## config.mk

```make
export PLATFORM = asap7
export DESIGN_NAME = adc_lane_align
export DESIGN_NICKNAME = d
export VERILOG_FILES = /design/src/rtl/adc_lane_align.sv
export SDC_FILE = /design/constraint.sdc
export NUM_CORES = 1
export LEC_CHECK = 0
export ABC_AREA = 0
export ABC_CLOCK_PERIOD_IN_PS = 930
export BUFFER_PORTS_ARGS = -buffer_cell BUFx4_ASAP7_75t_R
export CORE_ASPECT_RATIO = 0.8
export CORE_MARGIN = 2.5
export CORE_UTILIZATION = 50
export CORNER = TC
export DETAILED_ROUTE_END_ITERATION = 8
export GPL_TIMING_DRIVEN = 0
export PLACE_DENSITY = 0.79
export SYNTH_ARGS = -nofsm -noshare
export SYNTH_HDL_FRONTEND = slang
export SYNTH_SLANG_ARGS = --single-unit
```

## constraint.sdc

```tcl
# times in ps, capacitances in fF
create_clock -name CLK -period 930 [get_ports CLK]
set_input_delay 46.5 -clock CLK [delete_from_list [all_inputs] [get_ports CLK]]
set_output_delay 46.5 -clock CLK [all_outputs]
set_load 2 [all_outputs]
```

## src/rtl/adc_lane_align.sv

```systemverilog
// Per-lane ADC deserialiser alignment: delay-tap eye scan, eye centring, then bitslip to the training word.
// Latency: about (MAXTAP+1)*(INC_GAP+SETTLE+NCHK) cycles per lane for the scan, plus seek and slip phases.
// No backpressure: START is honoured only when idle; DINC/DRST/BS are fire-and-forget one-cycle pulses.
module adc_lane_align #(
    parameter int             NLANES  = 16,
    parameter int             W       = 6,
    parameter logic [W-1:0]   PATTERN = 6'b111000,
    parameter int             MAXTAP  = 63,
    parameter int             SETTLE  = 16,
    parameter int             NCHK    = 32,
    parameter int             INC_GAP = 4,
    parameter int             MINWIN  = 4,
    localparam int            LW      = (NLANES > 1) ? $clog2(NLANES) : 1
) (
    input  logic                  CLK,
    input  logic                  RST_N,
    input  logic                  START,
    input  logic [NLANES*W-1:0]   DIN,
    output logic [NLANES-1:0]     DINC,
    output logic [NLANES-1:0]     DRST,
    output logic [NLANES-1:0]     BS,
    output logic                  BUSY,
    output logic                  DONE,
    output logic [NLANES-1:0]     LOCKED,
    output logic [LW-1:0]         CUR_LANE
);

    // Tap counter carries one extra bit so tap and window lengths up to MAXTAP+1 never wrap.
    localparam int TW   = $clog2(MAXTAP + 1) + 1;
    localparam int CMAX = (SETTLE > NCHK) ? ((SETTLE > INC_GAP) ? SETTLE : INC_GAP)
                                          : ((NCHK > INC_GAP) ? NCHK : INC_GAP);
    localparam int CW   = $clog2(CMAX + 1);
    localparam int SW   = (W > 1) ? $clog2(W) : 1;

    localparam logic [3:0] S_IDLE        = 4'd0;
    localparam logic [3:0] S_LRST        = 4'd1;
    localparam logic [3:0] S_SETTLE      = 4'd2;
    localparam logic [3:0] S_CHECK       = 4'd3;
    localparam logic [3:0] S_STEP        = 4'd4;
    localparam logic [3:0] S_CENTRE      = 4'd5;
    localparam logic [3:0] S_SEEK        = 4'd6;
    localparam logic [3:0] S_SLIP_SETTLE = 4'd7;
    localparam logic [3:0] S_SLIP_CHK    = 4'd8;
    localparam logic [3:0] S_NEXT        = 4'd9;
    localparam logic [3:0] S_FINISH      = 4'd10;

    logic [3:0]        state;
    logic [CW-1:0]     cnt;
    logic [TW-1:0]     tap;
    logic [TW-1:0]     target;
    logic [TW-1:0]     cur_len;
    logic [TW-1:0]     cur_start;
    logic [TW-1:0]     best_len;
    logic [TW-1:0]     best_start;
    logic [SW-1:0]     slip;
    logic [W-1:0]      ref_word;
    logic              chk_ok;

    logic [W-1:0]      lane_word;
    logic [NLANES-1:0] lane_bit;
    logic              good_now;
    logic              pat_now;
    logic [TW-1:0]     new_cur_len;
    logic [TW-1:0]     new_cur_start;

    // Only the lane under training is observed; its command pulses go to the same bit.
    assign lane_word = DIN[int'(CUR_LANE)*W +: W];
    assign lane_bit  = NLANES'(1) << CUR_LANE;

    // Running stability/pattern verdicts including the current sample, and the window update they imply.
    always_comb begin
        good_now      = chk_ok && (lane_word == ref_word);
        pat_now       = chk_ok && (lane_word == PATTERN);
        new_cur_len   = good_now ? (cur_len + TW'(1)) : '0;
        new_cur_start = (good_now && (cur_len == '0)) ? tap : cur_start;
    end

    // Training sequencer: pulses default low every cycle so each command is exactly one cycle wide.
    always_ff @(posedge CLK or negedge RST_N) begin
        if (!RST_N) begin
            state      <= S_IDLE;
            cnt        <= '0;
            tap        <= '0;
            target     <= '0;
            cur_len    <= '0;
            cur_start  <= '0;
            best_len   <= '0;
            best_start <= '0;
            slip       <= '0;
            ref_word   <= '0;
            chk_ok     <= 1'b0;
            DINC       <= '0;
            DRST       <= '0;
            BS         <= '0;
            BUSY       <= 1'b0;
            DONE       <= 1'b0;
            LOCKED     <= '0;
            CUR_LANE   <= '0;
        end else begin
            DINC <= '0;
            DRST <= '0;
            BS   <= '0;
            case (state)
                S_IDLE: begin
                    if (START) begin
                        BUSY     <= 1'b1;
                        DONE     <= 1'b0;
                        LOCKED   <= '0;
                        CUR_LANE <= '0;
                        state    <= S_LRST;
                    end
                end

                // Return the delay line to tap 0 and forget any window from the previous lane.
                S_LRST: begin
                    DRST       <= lane_bit;
                    tap        <= '0;
                    best_len   <= '0;
                    best_start <= '0;
                    cur_len    <= '0;
                    cur_start  <= '0;
                    cnt        <= '0;
                    state      <= S_SETTLE;
                end

                // Let the delay settle, then take the reference word for this tap.
                S_SETTLE: begin
                    if (cnt == CW'(SETTLE - 1)) begin
                        ref_word <= lane_word;
                        chk_ok   <= 1'b1;
                        cnt      <= '0;
                        state    <= S_CHECK;
                    end else begin
                        cnt <= cnt + CW'(1);
                    end
                end

                // A tap is good only if every one of NCHK samples equals the reference.
                S_CHECK: begin
                    if (cnt == CW'(NCHK - 1)) begin
                        cur_len   <= new_cur_len;
                        cur_start <= new_cur_start;
                        // Strictly wider only: the earliest of equal windows is kept.
                        if (new_cur_len > best_len) begin
                            best_len   <= new_cur_len;
                            best_start <= new_cur_start;
                        end
                        cnt   <= '0;
                        state <= (tap == TW'(MAXTAP)) ? S_CENTRE : S_STEP;
                    end else begin
                        chk_ok <= good_now;
                        cnt    <= cnt + CW'(1);
                    end
                end

                // One increment, then hold off INC_GAP cycles before settling.
                S_STEP: begin
                    if (cnt == '0) begin
                        DINC <= lane_bit;
                        tap  <= tap + TW'(1);
                    end
                    if (cnt == CW'(INC_GAP - 1)) begin
                        cnt   <= '0;
                        state <= S_SETTLE;
                    end else begin
                        cnt <= cnt + CW'(1);
                    end
                end

                // Reset the delay either way; only a wide enough eye gets a seek target.
                S_CENTRE: begin
                    DRST <= lane_bit;
                    tap  <= '0;
                    cnt  <= '0;
                    if (best_len < TW'(MINWIN)) begin
                        LOCKED[CUR_LANE] <= 1'b0;
                        state            <= S_NEXT;
                    end else begin
                        target <= best_start + (best_len >> 1);
                        state  <= S_SEEK;
                    end
                end

                // Walk the delay up to the eye centre; tap tracks the real delay so it never passes target.
                S_SEEK: begin
                    if ((cnt == '0) && (tap == target)) begin
                        slip  <= '0;
                        state <= S_SLIP_SETTLE;
                    end else begin
                        if (cnt == '0) begin
                            DINC <= lane_bit;
                            tap  <= tap + TW'(1);
                        end
                        cnt <= (cnt == CW'(INC_GAP - 1)) ? '0 : (cnt + CW'(1));
                    end
                end

                S_SLIP_SETTLE: begin
                    if (cnt == CW'(SETTLE - 1)) begin
                        chk_ok <= 1'b1;
                        cnt    <= '0;
                        state  <= S_SLIP_CHK;
                    end else begin
                        cnt <= cnt + CW'(1);
                    end
                end

                // Word boundary check; W-1 slips cover every rotation before giving up.
                S_SLIP_CHK: begin
                    if (cnt == CW'(NCHK - 1)) begin
                        cnt <= '0;
                        if (pat_now) begin
                            LOCKED[CUR_LANE] <= 1'b1;
                            state            <= S_NEXT;
                        end else if (slip == SW'(W - 1)) begin
                            LOCKED[CUR_LANE] <= 1'b0;
                            state            <= S_NEXT;
                        end else begin
                            BS    <= lane_bit;
                            slip  <= slip + SW'(1);
                            state <= S_SLIP_SETTLE;
                        end
                    end else begin
                        chk_ok <= pat_now;
                        cnt    <= cnt + CW'(1);
                    end
                end

                S_NEXT: begin
                    if (CUR_LANE == LW'(NLANES - 1)) begin
                        state <= S_FINISH;
                    end else begin
                        CUR_LANE <= CUR_LANE + LW'(1);
                        state    <= S_LRST;
                    end
                end

                S_FINISH: begin
                    BUSY  <= 1'b0;
                    DONE  <= 1'b1;
                    state <= S_IDLE;
                end

                default: state <= S_IDLE;
            endcase
        end
    end

endmodule

```

== After elaboration in Yosys (flattened, before gate mapping) ==
Cells that the tools add are included.

* Magnitude comparators: 4
* Equal/unequal tests: 36
* Reductions and logical operators: 31
* Shifts and indexed selects: 2
* Bitwise logic cells: 4
* Add/subtract/negate cells: 6
* Mux-type cells: 65
* Multiply operators: 1

{| class="wikitable"
|+ Operator list
! operator !! count
|-
| 2-to-1 mux 16 bit || 12
|-
| variable part select 96 x 8 -> 6 bit || 1
|-
| 2-to-1 mux 7 bit || 10
|-
| one-hot mux 7 bit (2 select lines) || 4
|-
| 2-to-1 mux 4 bit || 13
|-
| one-hot mux 16 bit (3 select lines) || 1
|-
| one-hot mux 4 bit (10 select lines) || 1
|-
| one-hot mux 16 bit (2 select lines) || 1
|-
| inequality test 2 bit, second input constant || 15
|-
| one-hot mux 6 bit (5 select lines) || 1
|-
| 2-to-1 mux 6 bit || 4
|-
| one-hot mux 7 bit (3 select lines) || 1
|-
| bitwise AND 16 bit || 1
|-
| equality test 4 x 3 -> 1 bit, second input constant || 4
|-
| equality test 4 bit, second input constant || 4
|-
| NOT 16 bit || 1
|-
| bitwise OR 16 bit || 1
|-
| << shifter 1 x 4 -> 16 bit, first input constant || 1
|-
| adder 7 x 1 -> 7 bit, second input constant || 2
|-
| 2-to-1 mux 3 bit || 4
|-
| AND reduction 2 bit || 6
|-
| AND reduction 5 bit || 2
|-
| nonzero test 3 bit || 3
|-
| equality test 4 x 2 -> 1 bit, second input constant || 2
|-
| other kinds (37) || 54
|}

* Register bits: 132
* Output and inout port bits: 70
* Logic and storage cells: 167
* Input bits: 99

== Depth between registers and ports, before layout ==
Gate-level depths: netlist of the first run.

* Depth after elaboration: 10
* Depth in mapped cells: 15
* Depth with buffers taken out: 12

== Worst setup path before layout of the first run ==
Ideal clock, no wire load.

* Kind: register -> register
* Start point: register CUR_LANE[0]
* End point: register best_len[5]
* Required time: 903.4 ps
* Cell stages (with the launch flop): 15
* Buffers on the path: 2
* Library setup time: 26.6 ps
* Data arrival time: 510.0 ps
* Setup slack: 393.5 ps
* Clock period less this slack: 536.5 ps
* Cell sequence: DFFASRHQNx1 > BUFx6f > OR2x2 > OA211x2 > OA33x2 > OA211x2 > OR3x1 > AOI211x1 > AND3x1 > NOR2x1 > OR5x1 > OA22x2 > BUFx3 > AND3x1 > AOI21x1

* Word-level cells in the longest chain between the ends: 8
* Elaborated cells between the ends (all ways): 11

{| class="wikitable"
|+ Ends and longest elaborated chain
! what !! line !! source
|-
| start, declared || 25 || <nowiki>output logic [LW-1:0] CUR_LANE</nowiki>
|-
| start signal, assigned || 233 || <nowiki>CUR_LANE <= CUR_LANE + LW'(1);</nowiki>
|-
| multiplier 4 x 2 -> 6 bit (*) || 67 || <nowiki>assign lane_word = DIN[int'(CUR_LANE)*W +: W];</nowiki>
|-
| variable part select 96 x 8 -> 6 bit (*) || 67 ||
|-
| equality test 6 bit (*) || 72 || <nowiki>good_now = chk_ok && (lane_word == ref_word);</nowiki>
|-
| logical AND 1 bit (*) || 72 ||
|-
| 2-to-1 mux 7 bit (*) || 74 || <nowiki>new_cur_len = good_now ? (cur_len + TW'(1)) : '0;</nowiki>
|-
| greater-than comparator 7 bit or 2-to-1 mux 7 bit (tied branches) || 144 || <nowiki>if (new_cur_len > best_len) begin</nowiki>
|-
| inequality test 2 bit (no line) or 2-to-1 mux 7 bit (tied branches) || n/a ||
|-
| AND reduction 3 bit (no line) or one-hot mux 7 bit (2 select lines) (tied branches) || n/a ||
|-
| end signal, assigned || 145 || <nowiki>best_len <= new_cur_len;</nowiki>
|-
| end, declared || 53 || <nowiki>logic [TW-1:0] best_len;</nowiki>
|}

Mark *: on every way between the ends. The rest lies on a longest branch, timed or not. The select of a mux whose other input is x is not followed.
A chain may end at the register's enable or synchronous reset.

== Worst setup path after layout of the first run ==
* Start point: register CUR_LANE[0]
* End point: register best_len[0]

The elaborated chain is that of the path after synthesis.

==> flow_summary.rst, run 1 <==
.. list-table::
   :header-rows: 1

   * - Metric
     - Value
   * - Outcome
     - complete, no violations
   * - Primary FF master, synth
     - DFFASRHQNx1_ASAP7_75t_R
   * - Fmax
     - around 1700 MHz
   * - CP Cell Sequence
     - BUFx6f > BUFx2 > OA211x2 > AO21x1 > AND4x1 > OR5x1 > AOI211x1 > AND3x1 > NOR2x1 > OR5x1 > OA22x2 > BUFx3 > AND3x1 > AOI21x1
   * - Total clock buffers created by CTS
     - 17
   * - Die boundary height
     - between 15 and 20 um
   * - Number of storage elements in the synthesis netlist
     - between 100 and 150
   * - Post-route core utilization
     - 65.01%
   * - Post-synthesis instance total
     - 1043
   * - Cell taking the most area after synthesis
     - DFFASRHQNx1_ASAP7_75t_R
   * - FF-to-FF setup slack
     - roughly 330 ps
   * - Total core area
     - between 200 and 300 sq um
   * - CP endpoint kind
     - flip-flop
   * - Net count of the finished layout
     - 1472
   * - Layout filler cell count
     - roughly 1300
   * - Worst Hold Path Cells
     - 4
   * - Number of violations of the max-capacitance limit
     - 0
   * - Launch point of the worst reg-to-reg path
     - CUR_LANE[0]
   * - Setup Fix Bufs, Post-CTS
     - 0
   * - Global placement routability congestion
     - ~0.59
   * - Largest delay contributor family on the critical path
     - simple AND/OR/NAND/NOR gates
   * - Power density of the placed cells
     - about 5700 nW/um^2
   * - Number of unique standard cell types used by synthesis
     - 40
   * - Total track usage
     - ~8.8%
   * - RSZ-0062 raised after global routing
     - no
   * - Startpoint of the tightest hold check path
     - START
   * - Worst VDD drop
     - roughly 2.1 mV
   * - Clock tree from TritonCTS
     - done
   * - Initial standard-cell utilization of the core
     - about half
   * - Initial DRT Pass Iterations
     - 4
   * - CTS Hold Buffers Added
     - 2
   * - Maximum number of pins on one net before global-route repair
     - approximately 130
   * - Most used standard cell by instance count after synthesis
     - INVx1_ASAP7_75t_R
   * - Hold Path End
     - CUR_LANE[3]
   * - Global-route wire length before repair
     - around 5100 um
   * - Count of clock tree sinks
     - ~130
   * - Antenna cell count
     - 0
   * - Area fraction of the dominant cell type after synthesis
     - 38.14%
   * - Final hold violation count
     - 0
   * - Largest fanout of any net on the critical path
     - 10
   * - IO Pins
     - between 150 and 200
   * - Commonest cells in the netlist
     - INVx1_ASAP7_75t_R, DFFASRHQNx1_ASAP7_75t_R, NAND2x1_ASAP7_75t_R
   * - HP Class
     - in2reg
   * - Layout overhead on the synthesized area
     - 25.47%
   * - Final Routed Wirelength
     - between 3000 and 4000 um
   * - Summed area of non-filler cells in the final layout
     - between 150 and 200 sq um
   * - 1st-iter DRT viols
     - ~360
   * - Crit share post-route
     - roughly 65%
   * - Reg2reg end
     - best_len[0]
   * - Via count normalized by instance count
     - 7.205
   * - Critical path data arrival time
     - between 600 and 700 ps
   * - Vias after detailed routing
     - about 11000
   * - Minimum period implied by the final worst setup slack
     - between 600 and 700 ps
   * - Clock Latency Late Sink
     - between 80 and 90 ps
   * - Data required, critical path
     - 994 ps
   * - Global route total overflow
     - 0
   * - DP Area
     - between 150 and 200 sq um
   * - Vias in the first global route
     - 9439
   * - Cells on worst reg2reg path
     - 14
   * - Standard-cell row count
     - 52
   * - # setup viols final
     - 0
   * - Number of design rule violations left after detail routing
     - 0
   * - Reported leakage power
     - ~140 nW
   * - Die Wd
     - 23.11 um
   * - Remaining max-slew budget at the tightest pin
     - between 60% and 70%
   * - Library cell used as clock root buffer
     - BUFx4_ASAP7_75t_R
   * - WS Path Type
     - reg2reg
   * - Biggest area contributors in the synthesized netlist
     - DFFASRHQNx1_ASAP7_75t_R, INVx1_ASAP7_75t_R, NAND2x1_ASAP7_75t_R, AND3x1_ASAP7_75t_R, AND2x2_ASAP7_75t_R
   * - Worst-Margin Slew
     - ~120 ps
   * - Number of buffers on the longest clock path
     - 2
   * - Fin. max-slew vios
     - 0
   * - Die ar.
     - approximately 450 sq um
   * - Bufs and invs on worst path
     - 3
   * - Reg clk slew, reported paths
     - between 15 and 20 ps
   * - Synth async-reset ratio
     - between 90% and 100%
   * - Fraction of layout cells with a size suffix above 1
     - 35.70%
   * - Level count of the clock H-tree
     - 4
   * - Synthesized area divided by synthesized cell count
     - about 0.13 sq um
   * - Cell type of the slowest stage on the worst timing path
     - DFFASRHQNx1_ASAP7_75t_R
   * - Detailed placement HPWL
     - 2649 um
   * - Largest incremental delay on the critical path
     - 82 ps
   * - Total number of yosys warnings
     - 1
   * - Average detailed-routed wire length per instance
     - 2.271 um
   * - Setup TNS
     - 0 ps
   * - Startpoint types
     - flip-flop
   * - Number of port buffers
     - around 170
   * - Post-route clock skew
     - 6.755 ps
   * - Netlist area before placement
     - between 100 and 150 sq um
   * - Number of nets with antenna violations after routing
     - 0
   * - Sequential fraction of the synthesis area
     - about two fifths
   * - Number of gates resized after CTS
     - 0
-- worst min-delay path, delay by kind of cell --
family,cells,cell delay [ps]
buffers and inverters,3,57
AOI/OAI and AO/OA,1,9
-- cell type report --
class / count / area, sq um / share of cell area (%)
tie cells: 132 / 5.774 / 3.507
multi-input cells: 675 / 68.74 / 41.76
inverters: 171 / 7.480 / 4.543
flip-flops and latches: 132 / 50.04 / 30.40
repair buffers: 175 / 18.39 / 11.17
well taps: 104 / 3.033 / 1.842
clock inverters: 15 / 2.901 / 1.762
clock buffers: 17 / 3.368 / 2.046
plain buffers: 64 / 4.899 / 2.976
-- sequential cells by signal, summed over array words and instances, names as in the netlist, 3 cells and up --
| register | cells |
|---|---|
| ref_word | 6 |
| state | 4 |
| best_start | 7 |
| LOCKED | 16 |
| cur_start | 7 |
| cur_len | 7 |
| CUR_LANE | 4 |
| tap | 7 |
| BS | 16 |
| cnt | 6 |
| target | 7 |
| DINC | 16 |
| DRST | 16 |
| slip | 3 |
| best_len | 7 |
-- cell families after synthesis --
group | after synthesis | share of synthesized area, %
AOI/OAI and AO/OA | 261 | 22.24
xor gates and xnor gates | 20 | 2.445
adders and majority gates | 5 | 0.7779
buffers and inverters | 235 | 9.434
DFF | 132 | 38.14
other | 1 | 0.03334
and+or+nand+nor | 389 | 26.94
-- per-layer routing --
| layer | wire length [um] | GRT usage (%) | vias to the layer above |
|---|---|---|---|
| M2 | 1198 | 20.48 | 5701 |
| M5 | 139 | 2.675 | 0 |
| M4 | 507 | 3.724 | 118 |
| M1 | - | - | 4025 |
| M6 | 0 | 0 | 0 |
| M7 | 0 | 0 | - |
| M3 | 1527 | 16.27 | 856 |
-- layout by cell type (no fill, tap or decap), types with 5 or more instances in the layout --
| cell type | Yosys | final |
|---|---|---|
| INVx1_ASAP7_75t_R | 171 | 171 |
| BUFx4_ASAP7_75t_R | 0 | 169 |
| DFFASRHQNx1_ASAP7_75t_R | 132 | 132 |
| TIEHIx1_ASAP7_75t_R | 1 | 132 |
| NAND2x1_ASAP7_75t_R | 82 | 82 |
| AND3x1_ASAP7_75t_R | 81 | 81 |
| AND2x2_ASAP7_75t_R | 78 | 78 |
| AO21x1_ASAP7_75t_R | 71 | 71 |
| BUFx2_ASAP7_75t_R | 58 | 63 |
| OA211x2_ASAP7_75t_R | 51 | 51 |
| OR3x1_ASAP7_75t_R | 42 | 42 |
| OA21x2_ASAP7_75t_R | 38 | 38 |
| OAI21x1_ASAP7_75t_R | 36 | 36 |
| NOR2x1_ASAP7_75t_R | 31 | 31 |
| AND4x1_ASAP7_75t_R | 25 | 25 |
| OR2x2_ASAP7_75t_R | 22 | 22 |
| AOI21x1_ASAP7_75t_R | 20 | 20 |
| AO32x1_ASAP7_75t_R | 20 | 20 |
| XNOR2x2_ASAP7_75t_R | 16 | 16 |
| BUFx10_ASAP7_75t_R | 0 | 16 |
| OR4x1_ASAP7_75t_R | 14 | 14 |
| NAND3x1_ASAP7_75t_R | 6 | 6 |
| FAx1_ASAP7_75t_R | 5 | 5 |
| INVx8_ASAP7_75t_R | 0 | 5 |
-- power breakdown --
group	total [mW]	switching [mW]	internal, mW
Clock	0.177	0.0888	0.0879
Sequential	0.191	0.0314	0.160
Combinational	0.573	0.313	0.260
-- how the worst max path moves through the flow --
stage,slack [ps],end,start,depth (start not counted)
after global placement,335,best_len[0],CUR_LANE[1],14
after detailed placement,334,best_len[0],CUR_LANE[0],14
after floorplan,393,best_len[5],CUR_LANE[0],14
after CTS,335,best_len[0],CUR_LANE[0],14
after global routing,311,best_start[3],CUR_LANE[1],14
final,329,best_len[0],CUR_LANE[0],14
-- per-stage QoR --
stage | hold WS [ps] | setup WS (ps) | total power, mW | cells
final | 13.41 | 329.4 | 0.9407 | 1485
after global routing | 9.741 | 311.0 | 0.9722 | 1485
after CTS | 12.90 | 335.5 | 0.9358 | 1480
after global placement | 57.61 | 335.4 | 0.7541 | 1446
after floorplan | 25.34 | 393.5 | 0.6683 | 1174
after detailed placement | 58.06 | 333.8 | 0.7595 | 1446
No activity file was read; power rests on OpenSTA's default activity.
==> run 2: changes to the inputs <==
--- a/config.mk
+++ b/config.mk
@@ -5,8 +5,8 @@
 export SDC_FILE = /design/constraint.sdc
 export NUM_CORES = 1
 export LEC_CHECK = 0
-export ABC_AREA = 0
-export ABC_CLOCK_PERIOD_IN_PS = 930
+export ABC_AREA = 1
+export ABC_CLOCK_PERIOD_IN_PS = 540
 export BUFFER_PORTS_ARGS = -buffer_cell BUFx4_ASAP7_75t_R
 export CORE_ASPECT_RATIO = 0.8
 export CORE_MARGIN = 2.5
@@ -14,7 +14,7 @@
 export CORNER = TC
 export DETAILED_ROUTE_END_ITERATION = 8
 export GPL_TIMING_DRIVEN = 0
-export PLACE_DENSITY = 0.79
+export PLACE_DENSITY = 0.82
 export SYNTH_ARGS = -nofsm -noshare
 export SYNTH_HDL_FRONTEND = slang
 export SYNTH_SLANG_ARGS = --single-unit
==> constraint.sdc (replaced) <==
# times in ps, capacitances in fF
create_clock -name CLK -period 540 [get_ports CLK]
set_input_delay 27 -clock CLK [delete_from_list [all_inputs] [get_ports CLK]]
set_output_delay 27 -clock CLK [all_outputs]
set_load 2 [all_outputs]
==> flow_summary.rst, run 2 <==
.. list-table::
   :header-rows: 1

   * - Metric
     - Value
   * - CP Cell Sequence
     - BUFx6f > INVx5 > BUFx12f > BUFx12f > NAND2x1 > AOI21x1 > OAI21x1 > NAND2x1 > NOR2x1 > XNOR2x1 > NAND2x2 > NOR2x2 > NAND2x2 > OAI21x1 > AND2x2 > NAND2x1 > NOR2x1 > NAND2x1 > OAI21x1 > AOI21x1 > BUFx3 > NAND2x1 > NAND2x1 (was BUFx6f > BUFx2 > OA211x2 > AO21x1 > AND4x1 > OR5x1 > AOI211x1 > AND3x1 > NOR2x1 > OR5x1 > OA22x2 > BUFx3 > AND3x1 > AOI21x1)
   * - Number of buffers on the longest clock path
     - 2 (unchanged)
   * - DP Area
     - 160.2 sq um (was 157.1 sq um)
   * - Maximum number of pins on one net before global-route repair
     - 133 (unchanged)
   * - Post-synthesis instance total
     - 1062 (was 1043)
   * - Initial standard-cell utilization of the core
     - 51.38% (was 51.81%)
   * - Outcome
     - complete, no violations (unchanged)
   * - Crit share post-route
     - 98.54% (was 64.58%)
   * - IO Pins
     - 169 (unchanged)
   * - Fraction of layout cells with a size suffix above 1
     - 29.00% (was 35.70%)
   * - Primary FF master, synth
     - DFFASRHQNx1_ASAP7_75t_R (unchanged)
   * - Global routing M4 resource utilization
     - 2.362% (was 3.724%)
   * - Number of design rule violations left after detail routing
     - 0 (unchanged)
   * - Reg clk slew, reported paths
     - 16 ps (was 18 ps)
   * - Clock tree from TritonCTS
     - done (unchanged)
   * - Reg2reg end
     - best_start[0] (was best_len[0])
   * - Number of violations of the max-capacitance limit
     - 0 (unchanged)
   * - Count of clock tree sinks
     - 132 (unchanged)
   * - Cell type of the slowest stage on the worst timing path
     - DFFASRHQNx1_ASAP7_75t_R (unchanged)
   * - Clock Latency Late Sink
     - 87 ps (was 86 ps)
   * - Area share of and/or/nand/nor cells after synthesis
     - 30.40% (was 26.94%)
   * - Standard-cell row count
     - 53 (was 52)
   * - Number of nets with antenna violations after routing
     - 0 (unchanged)
   * - Complex-gate fraction of the synthesized area
     - 19.14% (was 22.24%)
   * - 1st-iter DRT viols
     - 138 (was 364)
   * - RSZ-0062 raised after global routing
     - yes (was no)
   * - Vias after detailed routing
     - 10310 (was 10700)
   * - Global Route M2 Usage
     - 19.51% (was 20.48%)
   * - Fin. max-slew vios
     - 0 (unchanged)
   * - Worst hold slack
     - 15.99 ps (was 13.41 ps)
   * - Post-route clock skew
     - 7.318 ps (was 6.755 ps)
   * - Final hold violation count
     - 0 (unchanged)
   * - Net count of the finished layout
     - 1522 (was 1472)
   * - Level count of the clock H-tree
     - 4 (unchanged)
   * - Worst VDD drop
     - 3.645 mV (was 2.095 mV)
   * - Largest incremental delay on the critical path
     - 60 ps (was 82 ps)
   * - Total clock buffers created by CTS
     - 17 (unchanged)
   * - FF-to-FF setup slack
     - 8 ps (was 329 ps)
   * - Via count normalized by instance count
     - 6.709 (was 7.205)
   * - Largest fanout of any net on the critical path
     - 7 (was 10)
   * - Total core area
     - 261.2 sq um (was 253.2 sq um)
   * - Biggest area contributors in the synthesized netlist
     - DFFASRHQNx1_ASAP7_75t_R, NAND2x1_ASAP7_75t_R, NOR2x1_ASAP7_75t_R, INVx1_ASAP7_75t_R, OAI21x1_ASAP7_75t_R (was DFFASRHQNx1_ASAP7_75t_R, INVx1_ASAP7_75t_R, NAND2x1_ASAP7_75t_R, AND3x1_ASAP7_75t_R, AND2x2_ASAP7_75t_R)
   * - Area taken by multi-input logic gates
     - 71.91 sq um (was 68.74 sq um)
   * - Power density of the placed cells
     - 7849 nW/um^2 (was 5714 nW/um^2)
   * - Detailed placement HPWL
     - 2544 um (was 2649 um)
   * - Die ar.
     - 458.2 sq um (was 450.4 sq um)
   * - Minimum period implied by the final worst setup slack
     - 532.1 ps (was 600.6 ps)
   * - Register Area
     - 50.04 sq um (unchanged)
   * - Fmax
     - 1879 MHz (was 1665 MHz)
   * - Most used standard cell by instance count after synthesis
     - INVx1_ASAP7_75t_R (unchanged)
   * - Final Routed Wirelength
     - 3275 um (was 3372 um)
   * - Library cell used as clock root buffer
     - BUFx4_ASAP7_75t_R (unchanged)
   * - Cells on worst reg2reg path
     - 23 (was 14)
   * - Top cell by count, worst path
     - NAND2x1_ASAP7_75t_R
   * - Commonest cells in the netlist
     - INVx1_ASAP7_75t_R, NAND2x1_ASAP7_75t_R, DFFASRHQNx1_ASAP7_75t_R (was INVx1_ASAP7_75t_R, DFFASRHQNx1_ASAP7_75t_R, NAND2x1_ASAP7_75t_R)
   * - Cell taking the most area after synthesis
     - DFFASRHQNx1_ASAP7_75t_R (unchanged)
   * - Global placement routability congestion
     - 0.5586 (was 0.5936)
   * - Vias in the first global route
     - 9288 (was 9439)
   * - Synthesized-area fraction occupied by xor and xnor cells
     - 2.521% (was 2.445%)
   * - Largest delay contributor family on the critical path
     - simple AND/OR/NAND/NOR gates (unchanged)
   * - Total number of yosys warnings
     - 1 (unchanged)
   * - Initial DRT Pass Iterations
     - 4 (unchanged)
   * - Summed area of non-filler cells in the final layout
     - 172.2 sq um (was 164.6 sq um)
   * - Worst Setup Slack, final
     - 7.866 ps (was 329.4 ps)
   * - M3 track utilization from global routing
     - 15.98% (was 16.27%)
   * - Synth async-reset ratio
     - 100.0% (unchanged)
   * - Netlist area before placement
     - 134.2 sq um (was 131.2 sq um)
   * - Total track usage
     - 8.391% (was 8.787%)
   * - Worst setup timing slack at the placement stage
     - -26.27 ps (was 333.8 ps)
   * - Commonest cells after routing, fill and taps aside
     - INVx1_ASAP7_75t_R, BUFx4_ASAP7_75t_R, NAND2x1_ASAP7_75t_R (was INVx1_ASAP7_75t_R, BUFx4_ASAP7_75t_R, DFFASRHQNx1_ASAP7_75t_R, TIEHIx1_ASAP7_75t_R, NAND2x1_ASAP7_75t_R)
   * - HP Class
     - in2async (was in2reg)
   * - Number of port buffers
     - 168 (unchanged)
   * - Main combinational cell family by area after synthesis
     - simple AND/OR/NAND/NOR gates (unchanged)
   * - Top Usage Layer GRT
     - M2 (unchanged)
   * - Adder-cell share of the synthesized area
     - 0.7605% (was 0.7779%)
   * - # setup viols final
     - 0 (unchanged)
   * - Die Wd
     - 23.32 um (was 23.11 um)
   * - Worst-Margin Slew
     - 160.2 ps (was 125.0 ps)
   * - Remaining max-slew budget at the tightest pin
     - 49.94% (was 60.95%)
   * - Die boundary height
     - 19.65 um (was 19.49 um)
   * - Data required, critical path
     - 605 ps (was 994 ps)
   * - Global route total overflow
     - 0 (unchanged)
   * - Commonest non-fill, non-tap cell in the layout
     - INVx1_ASAP7_75t_R (unchanged)
   * - WS Path Type
     - reg2reg (unchanged)
   * - Area fraction of the dominant cell type after synthesis
     - 37.29% (was 38.14%)
   * - Bufs and invs on worst path
     - 5 (was 3)
   * - Launch point of the worst reg-to-reg path
     - CUR_LANE[0] (unchanged)
   * - Startpoint types
     - flip-flop (unchanged)
   * - Antenna cell count
     - 0 (unchanged)
   * - Reported leakage power
     - 148.1 nW (was 136.1 nW)
   * - Global-route wire length before repair
     - 4928 um (was 5128 um)
   * - Layout filler cell count
     - 1279 (was 1325)
   * - Number of storage elements in the synthesis netlist
     - 132 (unchanged)
   * - Number of unique standard cell types used by synthesis
     - 40 (unchanged)
   * - Synthesized area divided by synthesized cell count
     - 0.1264 sq um (was 0.1258 sq um)
   * - Average detailed-routed wire length per instance
     - 2.131 um (was 2.271 um)
   * - Critical path data arrival time
     - 597 ps (was 664 ps)
   * - Layout overhead on the synthesized area
     - 28.29% (was 25.47%)
   * - Sum of internal, switching and leakage power
     - 1.351 mW (was 0.9407 mW)
   * - CP endpoint kind
     - flip-flop (unchanged)
   * - Sequential fraction of the synthesis area
     - 37.29% (was 38.14%)
-- run 2: cell types whose count changed in the layout (fill, tap and decap cells not counted), sizes merged, moves of 18 or more --
cell   previous run  this run
AND2             78        60
OAI21            36        63
OR3              42         8
NAND2            83       180
AND4             25         3
AND3             81        36
AOI21            20        58
NOR2             31       121
OR2              22         1
OA21             38        12
OA211            51        16
-- run 2: final cells by class --
| class | instances | area share, % |
|---|---|---|
| Tap cell | 106 | 1.795 |
| Sequential cell | 132 | 29.07 |
| Multi-Input combinational cell | 704 | 41.77 |
| Timing Repair Buffer | 206 | 12.40 |
| Inverter | 183 | 4.726 |
| Buffer | 42 | 3.167 |
| Tie cell | 132 | 3.354 |
| Clock inverter | 14 | 1.668 |
| Clock buffer | 18 | 2.058 |
-- run 2: per-stage QoR --
step / utilization [%] / cells / setup TNS [ps]
after global placement: 61.32 / 1467 / -206.4
final: 65.91 / 1537 / 0
after CTS: 63.99 / 1503 / 0
after global routing: 65.91 / 1537 / -90.97
after floorplan: - / 1193 / 0
after detailed placement: 61.32 / 1467 / -278.7
-- run 2: tightest hold or removal path: cells and delay by family --
| kind | cells | cell delay (ps) |
|---|---|---|
| buf+inv | 5 | 103 |
-- run 2: cell families (layout without fill, tap and decap cells) --
kind of cell,after synthesis,count (layout)
xor+xnor,21,21
other cells,1,132
flops,132,132
fa+ha+maj,5,5
buf+inv,225,463
compound gates,240,240
simple gates,438,438
-- run 2: metal layers --
metal	wire length, um	vias up
M1	-	3900
M2	1160	5563
M3	1559	714
M4	374	135
M5	180	0
M6	0	0
M7	0	-
-- run 2: what timing repair did --
item,4_1_cts,5_1_grt
endpoints found under the hold margin,1,35
pin swaps,1,8
gates resized for setup,7,25
gates cloned,0,4
hold buffers,1,4
setup buffers,3,24
endpoints found under the setup margin,24,30
-- run 2: worst max path at each step --
stage	start	end	slack, ps	cells after the start
after detailed placement	CUR_LANE[0]	best_len[5]	-26	20
final	CUR_LANE[0]	best_start[0]	8	23
after floorplan	CUR_LANE[0]	best_len[3]	30	23
after global routing	CUR_LANE[0]	best_start[0]	-10	23
after CTS	CUR_LANE[2]	best_len[5]	5	20
after global placement	CUR_LANE[0]	best_len[2]	-20	20
-- run 2: power by group --
| group | internal [mW] | switching [mW] | leakage, nW |
|---|---|---|---|
| clock | 0.154 | 0.144 | 7.36 |
| combinational | 0.320 | 0.486 | 122 |
| sequential | 0.220 | 0.0272 | 19.1 |
| total | 0.694 | 0.657 | 148 |
